<file path="src/rtl/uart_word_tx.sv">
// UART word transmitter: serialises a 32-bit word as four 8N1 bytes, LSB byte first.
// The next byte's start bit follows its predecessor's stop bit with no idle gap.
module uart_word_tx #(
  parameter int unsigned CLKS_PER_BIT = 200
) (
  input  logic        clk,
  input  logic        fpga_rst,
  input  logic [31:0] tx_word,
  input  logic        tx_valid,
  output logic        tx_ready,
  output logic        tx_done,
  output logic        tx
);

  localparam int unsigned CNT_W    = 16;
  localparam int unsigned WORD_W   = 32;
  localparam logic [CNT_W-1:0] BIT_LAST = CNT_W'(CLKS_PER_BIT - 1);
  localparam logic [CNT_W-1:0] DONE_AT  = CNT_W'(CLKS_PER_BIT - 2);

  typedef enum logic [1:0] {IDLE, START, DATA, STOP} state_t;

  state_t             state;
  logic [CNT_W-1:0]   bit_cnt;
  logic [2:0]         bit_idx;
  logic [1:0]         byte_idx;
  logic [WORD_W-1:0]  shreg;

  logic bit_end_c;
  assign bit_end_c = (bit_cnt == BIT_LAST);

  always_ff @(posedge clk) begin
    if (fpga_rst) begin
      state    <= IDLE;
      bit_cnt  <= '0;
      bit_idx  <= '0;
      byte_idx <= '0;
      shreg    <= '0;
      tx       <= 1'b1;
      tx_ready <= 1'b1;
      tx_done  <= 1'b0;
    end else begin
      tx_done <= 1'b0;
      case (state)
        IDLE: begin
          tx      <= 1'b1;
          bit_cnt <= '0;
          // tx_ready is always high here, so tx_valid alone marks acceptance
          if (tx_valid) begin
            shreg    <= tx_word;
            state    <= START;
            tx       <= 1'b0;
            tx_ready <= 1'b0;
            bit_idx  <= '0;
            byte_idx <= '0;
          end
        end

        START: begin
          if (bit_end_c) begin
            bit_cnt <= '0;
            bit_idx <= '0;
            state   <= DATA;
            tx      <= shreg[0];
          end else begin
            bit_cnt <= bit_cnt + CNT_W'(1);
          end
        end

        DATA: begin
          if (bit_end_c) begin
            bit_cnt <= '0;
            // Shifting once per data bit leaves the next byte in bits 7:0 after eight bits
            shreg   <= {1'b0, shreg[WORD_W-1:1]};
            if (bit_idx == 3'd7) begin
              state <= STOP;
              tx    <= 1'b1;
            end else begin
              bit_idx <= bit_idx + 3'd1;
              tx      <= shreg[1];
            end
          end else begin
            bit_cnt <= bit_cnt + CNT_W'(1);
          end
        end

        STOP: begin
          // Registered one cycle early so the pulse lands on the final stop-bit cycle
          if (byte_idx == 2'd3 && bit_cnt == DONE_AT) begin
            tx_done <= 1'b1;
          end
          if (bit_end_c) begin
            bit_cnt <= '0;
            if (byte_idx == 2'd3) begin
              state    <= IDLE;
              tx_ready <= 1'b1;
              byte_idx <= '0;
            end else begin
              byte_idx <= byte_idx + 2'd1;
              bit_idx  <= '0;
              state    <= START;
              tx       <= 1'b0;
            end
          end else begin
            bit_cnt <= bit_cnt + CNT_W'(1);
          end
        end

        default: begin
          state    <= IDLE;
          tx       <= 1'b1;
          tx_ready <= 1'b1;
        end
      endcase
    end
  end

endmodule
</file>
<file path="config.mk">
export PLATFORM = ihp-sg13g2
export DESIGN_NAME = uart_word_tx
export DESIGN_NICKNAME = d
export VERILOG_FILES = /design/src/rtl/uart_word_tx.sv
export SDC_FILE = /design/constraint.sdc
export NUM_CORES = 1
export LEC_CHECK = 0
export BUFFER_PORTS_ARGS = -buffer_cell sg13g2_buf_2
export CORE_UTILIZATION = 57
export DETAILED_ROUTE_END_ITERATION = 10
export PLACE_DENSITY = 0.86
export SLEW_MARGIN = 25
export SYNTH_ARGS = -nofsm -noshare
export SYNTH_HDL_FRONTEND = slang
export SYNTH_SLANG_ARGS = --single-unit
</file>
<file path="constraint.sdc">
create_clock -name clk -period 1.3 [get_ports clk]
set_input_delay 0.065 -clock clk [delete_from_list [all_inputs] [get_ports clk]]
set_output_delay 0.065 -clock clk [all_outputs]
set_load 0.05 [all_outputs]
</file>
==> metrics list, run 1 <==
- After the last flow step, the layout net total stands at 524.
- Worst hold-check path type: in2reg
* TritonCTS clock tree: built
- Detailed placer's ending HPWL: 7520 um
- Traced cell by cell, the critical path runs through buf_1 > nand4_1 > nor4_2 > buf_2 > a21oi_1 > buf_2 > o21ai_1 > a21oi_1.
* Floorplan die height: 130 um
- Die area: 17000 sq um
- Clock root buffer: sg13g2_buf_4
- In this run, placement finished with an instance count of 433.
- Critical path endpoint category: flop
- The critical path is of the reg2reg type.
- Comb pwr share: 8.8%
* CP arrival: 1520 ps
- Post-synthesis register bit count: 58
- The number of clock buffers added by TritonCTS is 17.
* PnR worst setup slack: -17.9 ps
- Initial Utilization: 60.2%
* Max FO, Critical Path: 4
- Initial antenna violation count: 0
- For this run, the top clock speed supported by timing is 0.759 GHz.
* Post-synthesis sequential area ratio: 54.7%
- Hold is met by 69.2 ps.
- Setup slack on the worst reg-to-reg path comes out at -20 ps.
* Final routed wirelength across all metal layers: 12600 um
- Wire length per cell: 25.5 um
* Largest net degree at the start of global routing: 17
- R2r worst-path depth: 8
- Summing over every cut layer, the via total after detailed routing is 3055.
- Internal power comes to 3.64 mW.
- Crit path time final: 1320 ps
- Setup repair after global routing could not meet its margin everywhere.
- Summing all non-filler instances in the final layout gives an area of 7240 sq um.
* Horizontal die dimension: 130 um
- The H-tree generated during clock tree synthesis spans 4 levels.
* First-pass GRT wire length: 18200 um
- The floorplan has 24 rows.
- Number of max-fanout violations in the final report: 1
- After technology mapping, the gate count stands at 304.
* Post-Synthesis Mean Instance Area: 17.1 sq um
- On the final layout, the worst clock skew is 5.46 ps.
- The placed instances occupy a cell area of 6200 sq um.
- The repair_antennas step left the layout with diodes totalling 0.
- For the pin with the worst max-slew slack, the measured transition is 236 ps.
- GPL Wtd Cong: 0.489
* Core ar.: 8620 sq um
* Crit path required time: 1500 ps
* Number of hold-slack violations in the final timing report: 0
- Count of pins on the block boundary: 38
- In this run the critical register-to-register path is captured at bit_idx[0].
- Final setup viols: 2
- In this run the critical register-to-register path is launched from bit_cnt[7].
* Clock slew at reported path FFs: 30 ps
- The final reports fail on max-fanout violations, negative setup slack.
* Startpoint of the worst setup timing path: bit_cnt[7]
- The final max-slew violation count came to 0.
* Number of clock sinks: 58
* Overall routing resource usage: 9.64%
- Number of well taps: 0
- Share of post-route cells with drive strength above 1: 15.8%
- Share of the cycle needed by the critical path after routing: 101%
- The longest clock path from root to sink contains 2 buffers.
- Mean number of vias per cell: 6.20
- IR analysis of the VDD net gives a maximum drop of 4.37 mV.
- Relative slew margins: 90.6%
* Share of power burned in registers: 58.0%
* Area of the mapped netlist: 5190 sq um
- Overflow left after global routing: 0
- The first detailed-routing pass ran for 5 iterations.
- Synthesis-to-layout area growth: 39.4%
* Critical-path cell with the highest stage delay: sg13g2_nand4_1
- Post-route non-filler standard cell count: 493
- CP max stage delay: 200 ps
- For this design the static power due to leakage is 146 nW.
- The clock reaches the later pin of the worst-skew pair after 330 ps.
- The flow ran to the end, but the final reports show violations.
- Number of violations of the max-capacitance limit: 0
- In the routed design, unresolved DRC markers number 0.
* Crit start category: flop
- Switch Pwr: 787 uW
- Antenna viol nets, final: 0
- Starting DRC count in detailed routing: 354
* IO buf count: 37
- Net switching is 17.8% of the power.
* Relative contribution of the clock network to total power: 33.2%
* Total number of yosys warnings: 1
* Top library cells by usage in the layout, fill and taps aside: sg13g2_dfrbpq_1, sg13g2_tiehi, sg13g2_buf_2
- The number of global-route vias before repair is 2774.
* Power density over the cells: 611 nW/um^2
- In this run the worst setup path terminates at bit_idx[0].
- The netlist uses 28 different library cells.
==> layout make-up <==
type	count	area, sq um
Sequential cell	58	2840
Multi-Input combinational cell	190	2040
Fill cell	288	1380
Timing Repair Buffer	126	1310
Tie cell	58	421
Clock buffer	17	392
Inverter	38	207
Clock inverter	6	32.7
==> cells in the mapped netlist <==
| master | number | area share (%) |
|---|---|---|
| sg13g2_a21o_1 | 1 | 0.24 |
| sg13g2_a21oi_1 | 10 | 1.7 |
| sg13g2_a221oi_1 | 31 | 8.7 |
| sg13g2_a22oi_1 | 2 | 0.42 |
| sg13g2_and2_1 | 4 | 0.70 |
| sg13g2_and4_1 | 2 | 0.56 |
| sg13g2_buf_1 | 13 | 1.8 |
| sg13g2_buf_2 | 4 | 0.70 |
| sg13g2_dfrbpq_1 | 58 | 55 |
| sg13g2_inv_1 | 38 | 4.0 |
| sg13g2_mux2_1 | 1 | 0.35 |
| sg13g2_nand2_1 | 17 | 2.4 |
| sg13g2_nand2b_1 | 4 | 0.70 |
| sg13g2_nand3_1 | 11 | 1.9 |
| sg13g2_nand3b_1 | 1 | 0.24 |
| sg13g2_nand4_1 | 5 | 1.0 |
| sg13g2_nor2_1 | 24 | 3.4 |
| sg13g2_nor2b_1 | 4 | 0.70 |
| sg13g2_nor3_1 | 3 | 0.52 |
| sg13g2_nor4_1 | 5 | 1.0 |
| sg13g2_nor4_2 | 3 | 1.3 |
| sg13g2_o21ai_1 | 42 | 7.3 |
| sg13g2_or2_1 | 1 | 0.17 |
| sg13g2_or3_1 | 1 | 0.24 |
| sg13g2_or4_1 | 3 | 0.84 |
| sg13g2_tiehi | 1 | 0.14 |
| sg13g2_xnor2_1 | 6 | 1.7 |
| sg13g2_xor2_1 | 9 | 2.5 |
==> cells by family after synthesis <==
family / after synthesis / synth area share (%)
multiplexers: 1 / 0.349
AO/OA/AOI/OAI: 86 / 18.4
XOR/XNOR: 15 / 4.19
buffers and inverters: 55 / 6.50
flip-flops: 58 / 54.7
AND/OR/NAND/NOR: 88 / 15.7
other: 1 / 0.140
==> layer usage <==
layer,GRT usage (%),routed length [um],up-vias
Metal5,0,18,-
Metal4,0.521,1450,4
Metal3,12.1,4310,226
Metal2,28.2,6790,1384
Metal1,-,-,1441
==> flip-flops by register name (all words and copies together), names as in the netlist <==
| signal | count |
|---|---|
| state | 2 |
| shreg | 32 |
| tx_ready | 1 |
| byte_idx | 2 |
| bit_idx | 3 |
| bit_cnt | 16 |
| tx_done | 1 |
| tx | 1 |
==> power groups by stage <==
stage	Clock, mW	Sequential, mW	Combinational [mW]
6_report	1.47	2.57	0.388
5_1_grt	1.55	2.57	0.420
4_1_cts	1.46	2.56	0.340
3_5_place_dp	0	2.59	0.278
3_3_place_gp	0	2.58	0.267
2_1_floorplan	0	2.59	0.168
==> critical path: cells and delay by family (launching register included) <==
family / cells / cell delay (ps)
flops: 1 / 180
simple gates: 2 / 350
buf+inv: 3 / 360
compound gates: 3 / 310
==> worst min-delay path by stage <==
stage	slack (ps)	endpoint	startpoint	depth (start not counted)
2_1_floorplan	210	shreg[16]	tx_word[16]	2
3_3_place_gp	250	byte_idx[1]	fpga_rst	2
3_5_place_dp	250	state[1]	fpga_rst	2
4_1_cts	20	shreg[31]	tx_word[31]	4
5_1_grt	80	shreg[31]	tx_word[31]	4
6_report	70	shreg[31]	tx_word[31]	4
==> timing repair <==
action,in CTS,in global routing
setup endpoints to repair,3,49
hold buffers,32,0
endpoints found under the hold margin,35,0
pin swaps,0,3
setup buffers,0,6
resized for setup,2,14
==> through the flow <==
stage / total power [mW] / TNS, ps / setup WS, ps / utilization, %
2_1_floorplan: 2.75 / 0 / 91.2 / -
4_1_cts: 4.36 / 0 / 3.71 / 83.0
6_report: 4.42 / -31.0 / -17.9 / 84.0
3_5_place_dp: 2.86 / 0 / 6.66 / 71.9
5_1_grt: 4.54 / -808 / -89.0 / 84.0
3_3_place_gp: 2.85 / 0 / 13.1 / 71.9
(Power assumes the default switching activity.)
==> run 2, diff against run 1 <==
Settings changed: ABC_AREA set to 1, CORE_UTILIZATION 57 to 58, CTS_CLUSTER_SIZE set to 6, PLACE_DENSITY 0.86 to 0.87.
==> run 2 against run 1 <==
Effect of this change:
- hold slack got worse by 40 ps
- critical path depth up 4
- cell area increased by 8.5%
- critical path type unchanged
- global-route usage grew 1.1 points
- sequential share of layout area down 2.9 points
- synthesized cell count is 11% higher
- worst setup slack worse by 230 ps
- the flow still finishes with violations (max-fanout violations, negative setup slack)
- largest power group unchanged
- clock skew down 1.5 ps
- maximum frequency shrank 15%
==> metrics list, run 2 <==
- Status: finished with violations (unchanged).
- Failing checks: max-fanout violations, negative setup slack (unchanged)
- Initial antenna violation count: 0 (unchanged)
- Switching part of the total: 21.0% (was 17.8%)
- Worst-Margin Slew: 241 ps (was 236 ps)
- Number of global-route vias before repair: 3113 (was 2774)
- The cell type with the highest aggregate area in the netlist was sg13g2_dfrbpq_1 (unchanged).
- The final critical-path setup slack is -250 ps (was -17.9 ps).
- The port buffer count was 37 (unchanged).
* Core ar.: 8620 sq um (unchanged)
* Primary FF master, synth: sg13g2_dfrbpq_1 (unchanged)
* Starting DRC count in detailed routing: 452 (was 354)
* Count of pins on the block boundary: 38 (unchanged)
- The data required time at the worst endpoint came to 1500 ps (about the same).
- Share of power burned in registers: 53.5% (was 58.0%)
- Register bank with the most flops: shreg (unchanged)
* Comb pwr share: 16.4% (was 8.8%)
- Crit start category: flop (unchanged)
* First-pass GRT wire length: 20500 um (was 18200 um)
- Main combinational cell family by area after synthesis: compound AO/OA/AOI/OAI gates (unchanged)
* Iteration count of the initial detailed-routing pass: 5 (unchanged)
- Diodes inserted: 0 (unchanged)
- Number of CTS-inserted buffers: 17 (unchanged)
- Top library cells by usage in the layout, fill and taps aside: sg13g2_a21oi_1, sg13g2_tiehi, sg13g2_buf_1 (was sg13g2_dfrbpq_1, sg13g2_tiehi, sg13g2_buf_2)
* Crit path time final: 1550 ps (was 1320 ps)
- Initial Utilization: 61.3% (was 60.2%)
- Post-synthesis register bit count: 58 (unchanged)
* Worst hold-check path type: in2reg (unchanged)
- Synthesized instance count: 337 (was 304)
* Overflow left after global routing: 0 (unchanged)
* End of the worst register-to-register path: shreg[23] (was bit_idx[0])
- The compound-gate portion of the synthesized area came to 20.3% (was 18.4%).
- The basic-gate share of the synthesized area counting and, or, nand and nor cells is 19.3% (was 15.7%).
* Highest attainable clock frequency: 0.645 GHz (was 0.759 GHz)
* Mean number of vias per cell: 6.55 (was 6.20)
* Insertion delay to the later sink of the worst-skew pair: 330 ps (about the same)
- Post-route DRC: 0 (unchanged)
- Placement row count: 24 (unchanged)
* Floorplan die height: 130 um (about the same)
- Max reg flops: 32 (unchanged)
- The worst setup timing slack at the placement stage came to -91.3 ps (was 6.66 ps).
- Die area: 17000 sq um (about the same)
* Most common library cell in the layout ignoring fill and taps: sg13g2_a21oi_1
* Final Max Tran Viols: 0 (unchanged)
- CP max stage delay: 190 ps (was 200 ps)
- Post-synthesis sequential area ratio: 53.7% (was 54.7%)
* Clock slew at reported path FFs: 30 ps (about the same)
* Critical path endpoint category: flop (unchanged)
- The number of nets with antenna violations after detailed routing is 0 (unchanged).
* Critical-path cell with the highest stage delay: sg13g2_dfrbpq_1 (was sg13g2_nand4_1)
- The standby leakage power came to 134 nW (was 146 nW).
* Crit path cell chain: nor2_1 > nand3_1 > nor2_2 > nand4_1 > a21oi_1 > inv_1 > nor2_2 > buf_2 > buf_8 > buf_8 > o21ai_1 > a21oi_1 (was buf_1 > nand4_1 > nor4_2 > buf_2 > a21oi_1 > buf_2 > o21ai_1 > a21oi_1)
- Final Power: 5.06 mW (was 4.42 mW)
- Largest registers: shreg x32, bit_cnt x16, bit_idx x3 (unchanged).
* Total number of yosys warnings: 1 (unchanged)
- Setup repair after global routing missed its margin: yes (unchanged).
- The number of hold-slack violations in the final timing report is 0 (unchanged).
- The biggest fanout along the worst timing path came to 5 (was 4).
* Most frequently used cell type in the post-synthesis netlist: sg13g2_a21oi_1 (was sg13g2_dfrbpq_1)
- The routability congestion estimate came to 0.478 (was 0.489).
- Internal power contribution: 4.00 mW (was 3.64 mW)
- The clock share of power was 30.1% (was 33.2%).
* Largest net degree at the start of global routing: 17 (unchanged)
* Relative slew margins: 90.4% (was 90.6%)
- The share of the cycle needed by the critical path after routing is 119% (was 101%).
- The data arrival time of the critical path came to 1750 ps (was 1520 ps).
- The post-synthesis average cell area was 15.7 sq um (was 17.1 sq um).
- Clock Skews: 4.01 ps (was 5.46 ps)
- The post-detailed-route wirelength per cell was 30.5 um (was 25.5 um).
- The overall global routing resource usage came to 10.8% (was 9.64%).
- Number of buffer and inverter instances along the worst setup path: 4 (was 3)
* Commonest cells post-synth: sg13g2_a21oi_1, sg13g2_dfrbpq_1, sg13g2_o21ai_1 (was sg13g2_dfrbpq_1, sg13g2_o21ai_1, sg13g2_inv_1)
* Synthesis-to-layout area growth: 48.6% (was 39.4%)
* Number of clock sinks: 58 (unchanged)
- Deepest level of the CTS H-tree: 4 (unchanged)
- Number of max-fanout violations in the final report: 1 (unchanged)
- The post-synthesis cell type count was 26 (was 28).
* Clock buffer depth: 2 (unchanged)
- Maximum VDD drop: 8.81 mV (was 4.37 mV)
- The power per standard cell area came to 644 nW/um^2 (was 611 nW/um^2).
- Number of vias in the routed layout: 3608 (was 3055)
* TritonCTS clock tree: built (unchanged)
* Min-Delay Startpoint: tx_word[10] (was tx_word[31])
* Type of the setup path with the least slack: reg2reg (unchanged)
- Final nets: 582 (was 524)
- The worst-case register-to-register setup slack is -250 ps (was -20 ps).
* Multiplexer area fraction after synthesis: 0% (was 0.349%)
* Dominant delay contributor by cell family on the critical path: simple AND/OR/NAND/NOR gates (was buffers and inverters)
- The end point of the most critical hold path is shreg[10] (was shreg[31]).
- The depth of the worst register-to-register path is 12 (was 8).
- Number of violations of the max-capacitance limit: 0 (unchanged)
* Share of post-route cells with drive strength above 1: 23.8% (was 15.8%)
- The startpoint of the worst-slack reg-to-reg timing path was bit_cnt[14] (was bit_cnt[7]).
- Final setup viols: 47 (was 2)
- The share of Yosys cell area claimed by the top area cell type came to 53.7% (was 54.7%).
* Top cells by area in the synthesized netlist: sg13g2_dfrbpq_1, sg13g2_a21oi_1, sg13g2_o21ai_1 (was sg13g2_dfrbpq_1, sg13g2_a221oi_1, sg13g2_o21ai_1)
- Horizontal die dimension: 130 um (about the same)
- Area of the mapped netlist: 5290 sq um (was 5190 sq um)
- Number of cells traversed by the worst hold path: 4 (unchanged)
- The half-perimeter wire length of the detailed placement result came to 7180 um (was 7520 um).
* Xor/xnor share of the synthesized area: 0% (was 4.19%)
- The reported net switching power came to 1.06 mW (was 787 uW).
- The number of tap cells inserted was 0 (unchanged).
* Final routed wirelength across all metal layers: 16800 um (was 12600 um)
* Clock root buffer: sg13g2_buf_4 (unchanged)
## run 2: cell types whose count changed in the layout (fill, tap and decap cells not counted), sizes merged, moves of 6 or more
cell,previous run,this run
a21oi,10,75
a221oi,31,0
buf,111,144
dlygate4sd3,32,26
inv,44,33
nand3,11,5
nor2,24,30
nor2b,4,36
nor3,3,20
nor4,8,2
xnor2,6,0
xor2,9,0
## run 2: how the worst max path moves through the flow
stage	from	end	slack (ps)	cells after the start
3_3_place_gp	bit_cnt[7]	shreg[18]	-40	10
2_1_floorplan	bit_cnt[0]	bit_cnt[15]	50	9
6_report	bit_cnt[14]	shreg[23]	-250	12
5_1_grt	bit_cnt[15]	shreg[23]	-360	12
3_5_place_dp	bit_cnt[10]	shreg[16]	-90	11
4_1_cts	bit_cnt[10]	shreg[27]	-30	11
## run 2: repair_timing
item	CTS	global route
hold buffers	22	4
pin swaps	0	15
hold endpoints to repair	24	4
setup endpoints to repair	34	55
setup buffers	5	19
gates resized for setup	17	60
## run 2: stage by stage
stage	cells	utilization (%)	hold WS [ps]	area (sq um)	TNS [ps]
2_1_floorplan	394	-	183	5700	0
3_3_place_gp	480	74.4	272	6410	-322
3_5_place_dp	480	74.4	274	6410	-1490
4_1_cts	530	85.0	0.993	7330	-88.4
5_1_grt	551	91.1	13.3	7860	-13320
6_report	551	91.1	29.3	7860	-8060
## run 2: area by class of cell
class,count,area (sq um)
Clock inverter,6,32.7
Fill cell,200,764
Tie cell,58,421
Timing Repair Buffer,153,1790
Multi-Input combinational cell,232,2200
Sequential cell,58,2850
Inverter,27,161
Clock buffer,17,392
## run 2: worst reg2reg max path: stages, from the launching register on
cell and delay (ps):
sg13g2_dfrbpq_1 190, sg13g2_nor2_1 80, sg13g2_nand3_1 120, sg13g2_nor2_2 90, sg13g2_nand4_1 140, sg13g2_a21oi_1 130, sg13g2_inv_1 90, sg13g2_nor2_2 120
sg13g2_buf_2 130, sg13g2_buf_8 80, sg13g2_buf_8 70, sg13g2_o21ai_1 80, sg13g2_a21oi_1 100
## run 2: power groups by stage
stage / Clock [mW] / Sequential, mW / Combinational, mW
2_1_floorplan: 0 / 2.70 / 0.294
3_3_place_gp: 0 / 2.71 / 0.438
3_5_place_dp: 0 / 2.71 / 0.460
4_1_cts: 1.46 / 2.69 / 0.560
5_1_grt: 1.60 / 2.72 / 0.872
6_report: 1.52 / 2.71 / 0.830
## run 2: cells by family (layout without fill, tap and decap cells)
family	after synthesis	after routing
DFF	58	58
and+or+nand+nor	115	115
buffers and inverters	46	203
other	1	58
AOI/OAI and AO/OA	117	117
## run 2: routing by layer
metal | global-route usage [%] | part of all wire, % | routed length [um] | vias to the layer above
Metal1 | - | - | - | 1557
Metal3 | 14.2 | 36 | 6020 | 352
Metal5 | 0 | 0.22 | 37 | -
Metal4 | 1.18 | 16 | 2730 | 12
Metal2 | 30.1 | 48 | 8040 | 1687
==> run 3, diff against run 2 <==
Settings changed: CORE_UTILIZATION 58 to 50, PLACE_DENSITY 0.87 to 0.77, RECOVER_POWER set to 100.
==> run 3 against run 2 <==
Effect of this change:
- the run still ends with max-fanout violations, negative setup slack unresolved
- sequential power hardly changed
- clock power fell by 3%
- flip-flop and latch count stayed put
- wire length down 41%
- global-route usage is 3.4 points lower
- register-to-register slack better by 170 ps
- maximum frequency up 12%
- count of clock-buffer cells in the layout unchanged
- first-iteration DRC count decreased by 62%
- hold slack got worse by 18 ps
- largest power group unchanged
==> metrics list, run 3 (same netlist as run 2, synthesis figures left out) <==
- The CTS buffer count is 17 (unchanged).
* Final design area excluding fillers: 7730 sq um (was 7860 sq um)
- The top-level I/O count came to 38 (unchanged).
- The total global routing overflow came to 0 (unchanged).
- Number of vias in the routed layout: 2843 (was 3608)
* Top library cells by usage in the layout, fill and taps aside: sg13g2_a21oi_1, sg13g2_tiehi, sg13g2_dfrbpq_1 (was sg13g2_a21oi_1, sg13g2_tiehi, sg13g2_buf_1)
- The register name with the most flops is shreg (unchanged).
- The number of nets with antenna violations after detailed routing is 0 (unchanged).
* Number of violations of the max-capacitance limit: 0 (unchanged)
- CP arrival: 1580 ps (was 1750 ps)
- The normalized max-slew margin is 90.0% (was 90.4%).
* Final nets: 576 (was 582)
- The standby leakage power came to 207 nW (was 134 nW).
* Crit path time final: 1380 ps (was 1550 ps)
- The count of unresolved DRC violations after routing is 0 (unchanged).
- Status: finished with violations (unchanged)
- The post-route clock skew came to 3.51 ps (was 4.01 ps).
- The detailed router's first-iteration violation count is 173 (was 452).
* Clock root buffer: sg13g2_buf_4 (unchanged)
- Crit path required time: 1500 ps (about the same)
- The actual transition at the worst max-transition pin is 252 ps (was 241 ps).
- Number of clock sinks: 58 (unchanged)
- Number of hold-slack violations in the final timing report: 0 (unchanged)
- The final max-slew violation count came to 0 (unchanged).
- The share of the cycle needed by the critical path after routing was 106% (was 119%).
- Die area: 19000 sq um (was 17000 sq um)
- The half-perimeter wire length of the detailed placement result was 6800 um (was 7180 um).
- The critical setup path kind was reg2reg (unchanged).
* Final setup viols: 36 (was 47)
- Failing checks: max-fanout violations, negative setup slack (unchanged).
- The power per standard cell area came to 622 nW/um^2 (was 644 nW/um^2).
* Largest registers: shreg x32, bit_cnt x16, bit_idx x3 (unchanged)
- The layout overhead on the synthesized area was 46.2% (was 48.6%).
- Max FO, Critical Path: 7 (was 5)
* Share of post-route cells with drive strength above 1: 19.6% (was 23.8%)
- The number of tap cells inserted came to 0 (unchanged).
- Iteration count of the initial detailed-routing pass: 4 (was 5)
- The port buffer count was 37 (unchanged).
- Setup repair after global routing missed its margin: yes (unchanged)
* Initial antenna violation count: 0 (unchanged)
- The count of inserted antenna diode cells came to 0 (unchanged).
- The number of levels the H-tree was split into came to 4 (unchanged).
* Area used by multi-input combinational logic: 2150 sq um (was 2200 sq um)
- The via count normalized by instance count was 5.22 (was 6.55).
* Clock slew at reported path FFs: 30 ps (about the same)
- Critical path endpoint category: flop (unchanged)
- The area taken by flip-flops and latches was 2850 sq um (about the same).
* Number of placed cells counting well taps: 466 (was 480)
* Initial Utilization: 52.6% (was 61.3%)
* TritonCTS clock tree: built (unchanged)
* Floorplan die height: 138 um (was 130 um)
* Crit start category: flop (unchanged)
- Wire length per cell: 18.4 um (was 30.5 um)
* Number of fillers in the final layout: 417 (was 200)
- The core area came to 10000 sq um (was 8620 sq um).
* Largest net degree at the start of global routing: 17 (unchanged)
* Post-route non-filler standard cell count: 545 (was 551)
- Max reg flops: 32 (unchanged)
* Insertion delay to the later sink of the worst-skew pair: 330 ps (about the same)
- Highest attainable clock frequency: 0.725 GHz (was 0.645 GHz)
- The cell area reported after detailed placement is 6310 sq um (was 6410 sq um).
- Number of max-fanout violations in the final report: 1 (unchanged)
- First-pass GRT wire length: 16200 um (was 20500 um)
- The final critical-path setup slack came to -79.4 ps (was -250 ps).
- Overall routing resource usage: 7.42% (was 10.8%)
- The clock tree buffer depth was 2 (unchanged).
- The routability congestion estimate is 0.485 (was 0.478).
- The number of global-route vias before repair is 2880 (was 3113).
* Final routed wirelength across all metal layers: 10000 um (was 16800 um)
- Most common library cell in the layout ignoring fill and taps: sg13g2_a21oi_1 (unchanged)
* Horizontal die dimension: 138 um (was 130 um)
- Placement row count: 26 (was 24)
- The worst hold margin was 11.7 ps (was 29.3 ps).
* Maximum VDD drop: 5.73 mV (was 8.81 mV)
- The worst min-delay path category is in2reg (unchanged).
- The setup TNS is -1770 ps (was -8060 ps).
[run 3: cell types whose count changed in the layout (fill, tap and decap cells not counted), sizes merged]
cell	previous run	this run
dlygate4sd3	26	34
buf	144	130
[run 3: what timing repair did]
item                       CTS  global route
pin swaps                    5            11
hold buffers                31             3
resized for setup           24            27
setup endpoints to repair   21            55
gates cloned                 0             0
setup buffers               14            11
hold endpoints to repair    32             3
[run 3: path summary, 6_finish.rpt]
| kind | start | to | slack (ps) | cells past startpoint |
|---|---|---|---|---|
| max | bit_cnt[15] | shreg[15] | -80 | 12 |
| max reg2reg | bit_cnt[15] | shreg[15] | -80 | 12 |
| min | tx_word[7] | shreg[7] | 10 | 4 |
| min reg2reg | byte_idx[1] | byte_idx[1] | 300 | 2 |
[run 3: final cells by class]
| cell class | instances | area share [%] |
|---|---|---|
| clock buffers | 17 | 5.07 |
| clock inverters | 6 | 0.422 |
| inverters | 27 | 2.02 |
| multi-input cells | 232 | 27.8 |
| flip-flops and latches | 58 | 36.8 |
| tie cells | 58 | 5.44 |
| repair buffers | 147 | 22.4 |
[run 3: routing by layer]
layer	vias to the layer above	wire length (um)	GRT usage, %
Metal4	0	207	0.146
Metal3	46	3990	10.7
Metal1	1552	-	-
Metal2	1245	5800	20.0
Metal5	-	0	0
[run 3: where the power goes]
| group | internal [mW] | total (mW) | switching, mW |
|---|---|---|---|
| Sequential | 2.63 | 2.69 | 0.0642 |
| Combinational | 0.369 | 0.653 | 0.284 |
| Clock | 0.939 | 1.47 | 0.527 |
| Total | 3.93 | 4.81 | 0.875 |
[run 3: critical path, cell delays in order, from the launching register on]
cell and delay (ps):
sg13g2_dfrbpq_2 190, sg13g2_nor2_2 50, sg13g2_nand3_1 100, sg13g2_nor2_2 80
sg13g2_buf_1 80, sg13g2_nand4_1 140, sg13g2_a21oi_1 110, sg13g2_inv_1 60
sg13g2_nor2_2 100, sg13g2_buf_8 120, sg13g2_buf_16 80, sg13g2_o21ai_1 60
sg13g2_a21oi_1 90
[run 3: per-stage QoR]
step,worst slack (ps),util [%],power (mW)
6_report,-79.4,76.9,4.81
4_1_cts,-33.2,74.6,4.75
3_5_place_dp,-37.6,62.8,3.13
2_1_floorplan,45.4,-,3.00
5_1_grt,-250,76.9,5.00
3_3_place_gp,6.27,62.8,3.12
